===== src/rtl/uart_pkg.sv =====
// Shared types and constants for the configurable UART receiver.
// Holds the state encodings, parity codes and the frame width normaliser.
package uart_pkg;

    typedef enum logic [2:0] {
        IDLE   = 3'd0,
        START  = 3'd1,
        DATA   = 3'd2,
        PARITY = 3'd3,
        STOP   = 3'd4
    } rx_state_e;

    localparam logic [1:0] PAR_NONE = 2'b00;
    localparam logic [1:0] PAR_EVEN = 2'b01;
    localparam logic [1:0] PAR_ODD  = 2'b10;

    localparam int DATA_BITS_MIN = 5;

    // Out-of-range widths fall back to 8, then clip to the data port width.
    function automatic logic [3:0] norm_bits(
        input logic [3:0] raw,
        input logic [3:0] max_bits
    );
        logic [3:0] n;
        n = (raw < 4'(DATA_BITS_MIN) || raw > 4'd9) ? 4'd8 : raw;
        return (n > max_bits) ? max_bits : n;
    endfunction

endpackage


===== src/rtl/double_ff_sync.sv =====
// Two-flop synchroniser for a single asynchronous bit.
// Ports: sysclk_in, nrst_in, d_in (async), q_out (synchronised); NRST_VAL = reset level.
module double_ff_sync #(
    parameter logic NRST_VAL = 1'b1
) (
    input  logic sysclk_in,
    input  logic nrst_in,
    input  logic d_in,
    output logic q_out
);

    logic meta;

    always_ff @(posedge sysclk_in or negedge nrst_in) begin
        if (!nrst_in) begin
            meta  <= NRST_VAL;
            q_out <= NRST_VAL;
        end else begin
            meta  <= d_in;
            q_out <= meta;
        end
    end

endmodule


===== src/rtl/uart_rx_sampler.sv =====
// Bit-period tick counter with 3-sample majority vote around mid-bit.
// Ports: sysclk_in, nrst_in, divpulse_in, run_in, rx_in -> bit_val_out, bit_strobe_out, bit_end_out.
module uart_rx_sampler #(
    parameter int OVERSAMPLING = 16
) (
    input  logic sysclk_in,
    input  logic nrst_in,
    input  logic divpulse_in,
    input  logic run_in,
    input  logic rx_in,
    output logic bit_val_out,
    output logic bit_strobe_out,
    output logic bit_end_out
);

    localparam int TW = $clog2(OVERSAMPLING);
    localparam logic [TW-1:0] T_LAST = TW'(OVERSAMPLING - 1);
    localparam logic [TW-1:0] T_MID  = TW'(OVERSAMPLING / 2);
    localparam logic [TW-1:0] T_PRE  = TW'(OVERSAMPLING / 2 - 1);
    localparam logic [TW-1:0] T_POST = TW'(OVERSAMPLING / 2 + 1);

    logic [TW-1:0] tick_cnt;
    logic          s0;
    logic          s1;

    // Counter is held at zero while the receiver is idle, so entering
    // START always begins a fresh bit period.
    always_ff @(posedge sysclk_in or negedge nrst_in) begin
        if (!nrst_in) begin
            tick_cnt <= '0;
            s0       <= 1'b1;
            s1       <= 1'b1;
        end else if (!run_in) begin
            tick_cnt <= '0;
        end else if (divpulse_in) begin
            tick_cnt <= (tick_cnt == T_LAST) ? '0 : tick_cnt + 1'b1;
            if (tick_cnt == T_PRE) s0 <= rx_in;
            if (tick_cnt == T_MID) s1 <= rx_in;
        end
    end

    // Third sample is the live line at the decision tick.
    assign bit_val_out    = (s0 & s1) | (s0 & rx_in) | (s1 & rx_in);
    assign bit_strobe_out = run_in & divpulse_in & (tick_cnt == T_POST);
    assign bit_end_out    = run_in & divpulse_in & (tick_cnt == T_LAST);

endmodule


===== src/rtl/uart_rx_cfg.sv =====
// Runtime-configurable UART receiver (5-9 data bits, N/E/O parity, 1/2 stop) with valid/ack hold.
// Ports: sysclk_in, nrst_in, divpulse_in, rx_serial_in, cfg_*, data_ack_in -> data_vld_out,
// rx_data_out, parity/frame/overrun errors, state_dbg_out; break_out with UART_RX_BREAK_DETECT_EN.
module uart_rx_cfg
    import uart_pkg::*;
#(
    parameter int OVERSAMPLING  = 16,
    parameter int DATA_BITS_MAX = 9
) (
    input  logic                     sysclk_in,
    input  logic                     nrst_in,
    input  logic                     divpulse_in,
    input  logic                     rx_serial_in,
    input  logic [3:0]               cfg_data_bits_in,
    input  logic [1:0]               cfg_parity_in,
    input  logic                     cfg_stop2_in,
    input  logic                     data_ack_in,
    output logic                     data_vld_out,
    output logic [DATA_BITS_MAX-1:0] rx_data_out,
    output logic                     parity_err_out,
    output logic                     frame_err_out,
    output logic                     overrun_err_out,
`ifdef UART_RX_BREAK_DETECT_EN
    output logic                     break_out,
`endif
    output logic [2:0]               state_dbg_out
);

    rx_state_e state;

    logic rx_s;
    logic bit_val;
    logic bit_stb;
    logic bit_end;

    logic [3:0] nb_q;
    logic [1:0] par_q;
    logic       stop2_q;

    logic [3:0]               bit_idx;
    logic                     stop_idx;
    logic [DATA_BITS_MAX-1:0] shreg;
    logic                     par_acc;
    logic                     perr;
    logic                     ferr;

    logic done;
    logic fin_ferr;
    logic par_en;
    logic par_exp;

`ifdef UART_RX_BREAK_DETECT_EN
    localparam int TW = $clog2(OVERSAMPLING);
    localparam logic [TW-1:0] T_LAST = TW'(OVERSAMPLING - 1);

    logic          allz;
    logic          brk_wait;
    logic [TW-1:0] hi_cnt;
    logic          fin_brk;
`endif

    double_ff_sync #(
        .NRST_VAL (1'b1)
    ) u_sync (
        .sysclk_in (sysclk_in),
        .nrst_in   (nrst_in),
        .d_in      (rx_serial_in),
        .q_out     (rx_s)
    );

    uart_rx_sampler #(
        .OVERSAMPLING (OVERSAMPLING)
    ) u_smp (
        .sysclk_in      (sysclk_in),
        .nrst_in        (nrst_in),
        .divpulse_in    (divpulse_in),
        .run_in         (state != IDLE),
        .rx_in          (rx_s),
        .bit_val_out    (bit_val),
        .bit_strobe_out (bit_stb),
        .bit_end_out    (bit_end)
    );

    assign par_en   = (par_q == PAR_EVEN) || (par_q == PAR_ODD);
    assign par_exp  = par_acc ^ (par_q == PAR_ODD);
    assign fin_ferr = ferr | ~bit_val;

`ifdef UART_RX_BREAK_DETECT_EN
    assign fin_brk = allz & ~bit_val;
    assign done    = (state == STOP) & bit_stb & ~brk_wait
                   & (stop_idx == stop2_q);
`else
    assign done    = (state == STOP) & bit_stb
                   & (stop_idx == stop2_q);
`endif

    assign state_dbg_out = state;

    always_ff @(posedge sysclk_in or negedge nrst_in) begin
        if (!nrst_in) begin
            state    <= IDLE;
            nb_q     <= 4'd8;
            par_q    <= PAR_NONE;
            stop2_q  <= 1'b0;
            bit_idx  <= '0;
            stop_idx <= 1'b0;
            shreg    <= '0;
            par_acc  <= 1'b0;
            perr     <= 1'b0;
            ferr     <= 1'b0;
`ifdef UART_RX_BREAK_DETECT_EN
            allz     <= 1'b0;
            brk_wait <= 1'b0;
            hi_cnt   <= '0;
`endif
        end else begin
            unique case (state)
                IDLE: begin
                    // Shadow copy: cfg changes mid-frame are ignored.
                    nb_q    <= norm_bits(cfg_data_bits_in,
                                         4'(DATA_BITS_MAX));
                    par_q   <= cfg_parity_in;
                    stop2_q <= cfg_stop2_in;
                    if (!rx_s) state <= START;
                end
                START: begin
                    if (bit_stb && bit_val) begin
                        state <= IDLE;
                    end else if (bit_end) begin
                        state    <= DATA;
                        bit_idx  <= '0;
                        stop_idx <= 1'b0;
                        shreg    <= '0;
                        par_acc  <= 1'b0;
                        perr     <= 1'b0;
                        ferr     <= 1'b0;
`ifdef UART_RX_BREAK_DETECT_EN
                        allz     <= 1'b1;
`endif
                    end
                end
                DATA: begin
                    if (bit_stb) begin
                        for (int i = 0; i < DATA_BITS_MAX; i++) begin
                            if (bit_idx == 4'(i)) shreg[i] <= bit_val;
                        end
                        par_acc <= par_acc ^ bit_val;
`ifdef UART_RX_BREAK_DETECT_EN
                        allz    <= allz & ~bit_val;
`endif
                    end
                    if (bit_end) begin
                        if (bit_idx == nb_q - 4'd1) begin
                            state <= par_en ? PARITY : STOP;
                        end else begin
                            bit_idx <= bit_idx + 4'd1;
                        end
                    end
                end
                PARITY: begin
                    if (bit_stb) begin
                        perr <= bit_val ^ par_exp;
`ifdef UART_RX_BREAK_DETECT_EN
                        allz <= allz & ~bit_val;
`endif
                    end
                    if (bit_end) state <= STOP;
                end
                STOP: begin
`ifdef UART_RX_BREAK_DETECT_EN
                    if (brk_wait) begin
                        // Hold off resync until a full bit period of idle line.
                        if (divpulse_in) begin
                            if (!rx_s) begin
                                hi_cnt <= '0;
                            end else if (hi_cnt == T_LAST) begin
                                hi_cnt   <= '0;
                                brk_wait <= 1'b0;
                                state    <= IDLE;
                            end else begin
                                hi_cnt <= hi_cnt + 1'b1;
                            end
                        end
                    end else if (done) begin
                        if (fin_brk) begin
                            brk_wait <= 1'b1;
                            hi_cnt   <= '0;
                        end else begin
                            state <= IDLE;
                        end
                    end else begin
                        if (bit_stb) begin
                            ferr <= fin_ferr;
                            allz <= allz & ~bit_val;
                        end
                        if (bit_end) stop_idx <= 1'b1;
                    end
`else
                    if (done) begin
                        state <= IDLE;
                    end else begin
                        if (bit_stb) ferr <= fin_ferr;
                        if (bit_end) stop_idx <= 1'b1;
                    end
`endif
                end
                default: state <= IDLE;
            endcase
        end
    end

    // Bus-side hold register; an ack in the completion cycle frees the
    // slot so the new frame loads instead of overrunning.
    always_ff @(posedge sysclk_in or negedge nrst_in) begin
        if (!nrst_in) begin
            data_vld_out    <= 1'b0;
            rx_data_out     <= '0;
            parity_err_out  <= 1'b0;
            frame_err_out   <= 1'b0;
            overrun_err_out <= 1'b0;
`ifdef UART_RX_BREAK_DETECT_EN
            break_out       <= 1'b0;
`endif
        end else if (done) begin
            if (!data_vld_out || data_ack_in) begin
                data_vld_out    <= 1'b1;
                rx_data_out     <= shreg;
                parity_err_out  <= perr;
                frame_err_out   <= fin_ferr;
                overrun_err_out <= 1'b0;
`ifdef UART_RX_BREAK_DETECT_EN
                break_out       <= fin_brk;
`endif
            end else begin
                overrun_err_out <= 1'b1;
            end
        end else if (data_ack_in && data_vld_out) begin
            data_vld_out    <= 1'b0;
            parity_err_out  <= 1'b0;
            frame_err_out   <= 1'b0;
            overrun_err_out <= 1'b0;
`ifdef UART_RX_BREAK_DETECT_EN
            break_out       <= 1'b0;
`endif
        end
    end

endmodule

===== config.mk =====
export PLATFORM = asap7
export DESIGN_NAME = uart_rx_cfg
export DESIGN_NICKNAME = d
export VERILOG_FILES = /design/src/rtl/uart_pkg.sv /design/src/rtl/double_ff_sync.sv /design/src/rtl/uart_rx_sampler.sv /design/src/rtl/uart_rx_cfg.sv
export SDC_FILE = /design/constraint.sdc
export NUM_CORES = 1
export LEC_CHECK = 0
export ABC_AREA = 1
export BUFFER_PORTS_ARGS = -buffer_cell BUFx2_ASAP7_75t_R
export CAP_MARGIN = 20
export CORE_ASPECT_RATIO = 0.7
export CORE_MARGIN = 1.2
export CORE_UTILIZATION = 38
export CORNER = WC
export CTS_BUF_LIST = BUFx8_ASAP7_75t_R BUFx16f_ASAP7_75t_R
export DETAILED_ROUTE_END_ITERATION = 10
export PLACE_DENSITY_LB_ADDON = 0.2
export SLEW_MARGIN = 20
export SYNTH_ARGS = -nofsm -noshare
export SYNTH_HDL_FRONTEND = slang
export SYNTH_SLANG_ARGS = --single-unit

===== constraint.sdc =====
# times in ps, capacitances in fF
create_clock -name sysclk_in -period 510 [get_ports sysclk_in]
set_clock_uncertainty 10 [all_clocks]
set_input_delay 76.5 -clock sysclk_in [delete_from_list [all_inputs] [get_ports sysclk_in]]
set_output_delay 76.5 -clock sysclk_in [all_outputs]
set_load 10 [all_outputs]

==> results_dict.tcl <==
set metrics [dict create \
    netlist_area_sq_um 43.30 \
    worst_path_max_delay_cell "DFFASRHQNx1" \
    vias 2821 \
    min_from "rx_serial_in" \
    placed_cell_area_sq_um 48.71 \
    crit_type "reg -> reg" \
    whs_ps 19.48 \
    wl_per_cell_microns 1.562 \
    dr_wl_m3_microns 324 \
    post-route-util 0.4557 \
    max-vdd-ir-drop_v 0.001825 \
    gp_congestion 0.5526 \
    die_w_microns 15.16 \
    setup_viol_count_final 0 \
    synth.distinct_cells 36 \
    yosysWarnings 1 \
    remaining_drc_errors 0 \
    period_needed_ps 489.4 \
    io_buffers 27 \
    yosys.area.top_type "DFFASRHQNx1" \
    grt_pass1_vias 2606 \
    cts_made_buffers 5 \
    dr.pass1.iters 3 \
    cts_tree "done" \
    regArea_sq_um 18.20 \
    path_clk_slew_ps 28 \
    end_kind "register" \
    placed_cells 457 \
    cp_top_family "compound AO/OA/AOI/OAI gates" \
    syn2layout_area_growth_pct 15.39 \
    route.m4.wl_microns 45 \
    r2r-end "parity_err_out" \
    fin_crit_sh 0.9596 \
    grt_usage 0.05567 \
    avgSynthCellArea_sq_um 0.1357 \
    critPathMaxStageDelay_ps 117 \
    rows 32 \
    cp_cell_sequence "NAND2x2 -> OAI21x1 -> NOR2x2 -> AND2x2 -> NAND2x2 -> AO21x2 -> BUFx2 -> OAI22x1" \
    worstReg2RegStart "state_dbg_out[0]" \
    clock_sinks 48 \
    rsz0062_at_grt "false" \
    startpoint_type "register" \
    setup_tns_ps 0 \
    cp_num_buf_inv 1 \
    clk_path_buf_depth 2 \
    timing.fmax_mhz 2043 \
    fin_area_sq_um 49.97 \
    nNetsFinal 413 \
    multiInputGateArea_sq_um 21.11 \
    synth.most_common_cell "INVx1" \
    slew-limit-headroom 0.4157 \
    insertion_delay_ps 71 \
    final_cell_count_no_fill 466 \
    overflow 0 \
    core_sq_um 109.6 \
    ys.flop_type "DFFASRHQNx1" \
    drt-initial-drc-count 33 \
    finalWirelength_microns 728 \
    crit_fanout 19 \
    drv_slew 0 \
    vias_per_cell 6.054 \
    arrival_ps 517 \
    min_path_cells 2 \
    m2Wirelength_microns 334 \
    p_per_area_nw_per_um2 6504 \
    cts_root_buffer "BUFx8" \
    yosys_register_bits 48 \
    syn_inst 319 \
    die_area_sq_um 171.8 \
    initial_core_util 0.3949 \
    required_ps 537 \
    drive_gt1_frac 0.2065 \
    grt_max_degree 26 \
    ant_nets 0 \
    final_hold_viol_count 0 \
    async_flop_share 1.000 \
    seq_area_frac_synth 0.4202 \
    r2r_slack_ps 21 \
    maxCapViolCount 0 \
    path_common_cell "NAND2x2" \
    reg2reg_depth 8 \
    p_leak_uw 0.5094 \
    yosys-top-cells-count "54 x INVx1, 50 x NAND2x1, 48 x DFFASRHQNx1" \
    diodes 0 \
    boundaryPins 28 \
    worstMarginPinSlew_ps 187.0 \
    cts_setup_buffers 0 \
    netlist_top_cells_area "DFFASRHQNx1 42%, OAI21x1 10%, NAND2x1 10%, INVx1 5.5%, NOR2x1 5.5%" \
    grt_pass1_wl_microns 1225 \
    dp_hpwl_microns 573 \
    status "completed" \
    hold_path_class "in -> reg" \
    nFillCells 601 \
    min_to "u_sync.meta" \
    htreeDepth 2 \
    synth_top_area_frac 0.4202 \
    die-height_microns 11.33 \
]
-- cells in the final DEF, fill, tap and decap left out, drive strengths merged, types with 2 or more instances in the layout --
master and count:
XNOR2 4, OAI22 4, OR3 2, AND2 8, NAND2 52, OA21 4
AOI21 11, AND3 5, AO22 3, BUF 44, TIEHI 48, DFFASRHQN 48
XOR2 8, OAI21 38, NAND3 2, NOR2 29, AO21 26, INV 60
-- cell families after synthesis --
family,share of synthesized area
other cells,0.001010
xor+xnor,0.04444
compound gates,0.2226
simple gates,0.2175
fa+ha+maj,0.003030
buf+inv,0.09125
flops,0.4202
-- what timing repair did --
| action | 4_1_cts | 5_1_grt |
|---|---|---|
| gates resized for setup | 0 | 0 |
| hold endpoints to repair | 1 | 0 |
| hold buffers | 1 | 0 |
-- per-stage QoR --
step	setup WS (ps)	power (uW)
CTS	18.91	327.3
global placement	26.88	264.0
detailed placement	21.66	265.1
floorplan	12.71	244.4
finish	20.63	325.0
global route	3.092	339.5
-- flip-flops by register name (all words and copies together), names as in the netlist --
signal and count:
frame_err_out 1, parity_err_out 1, overrun_err_out 1, u_sync.meta 1
shreg 9, bit_idx 4, u_smp.s1 1, data_vld_out 1
u_smp.tick_cnt 4, perr 1, par_q 2, nb_q 4
stop2_q 1, ferr 1, par_acc 1, u_sync.q_out 1
rx_data_out 9, stop_idx 1, state_dbg_out 3, u_smp.s0 1
-- metal layers --
| layer | vias to the layer above | share of wire | GRT usage |
|---|---|---|---|
| M7 | - | 0 | 0 |
| M6 | 0 | 0 | 0 |
| M5 | 0 | 0.033 | 0.01764 |
| M4 | 21 | 0.062 | 0.01611 |
| M3 | 111 | 0.45 | 0.09948 |
| M2 | 1575 | 0.46 | 0.1396 |
| M1 | 1114 | - | - |
-- cell type report --
| type | instances | share of cell area |
|---|---|---|
| multi-input combinational | 202 | 0.4225 |
| sequential | 48 | 0.3642 |
| timing repair buffer | 38 | 0.05573 |
| inverter | 58 | 0.05457 |
| tie | 48 | 0.04202 |
| tap | 64 | 0.03735 |
| clock buffer | 6 | 0.02101 |
| clock inverter | 2 | 0.002626 |
-- how the worst max path moves through the flow --
| stage | startpoint | end | slack (ps) | depth (start not counted) |
|---|---|---|---|---|
| 2_1_floorplan | state_dbg_out[1] | shreg[3] | 13 | 9 |
| 5_1_grt | state_dbg_out[0] | parity_err_out | 3 | 8 |
| 3_5_place_dp | state_dbg_out[0] | parity_err_out | 22 | 8 |
| 4_1_cts | state_dbg_out[0] | parity_err_out | 19 | 8 |
| 3_3_place_gp | state_dbg_out[0] | parity_err_out | 27 | 8 |
| 6_report | state_dbg_out[0] | parity_err_out | 21 | 8 |
-- where the power goes --
| group | internal (uW) | total [uW] | switching [uW] |
|---|---|---|---|
| sequential | 78.7 | 92.4 | 13.6 |
| clock | 32.4 | 61.8 | 29.4 |
| combinational | 68.8 | 171 | 102 |
Power figures use the tool's default switching activity.
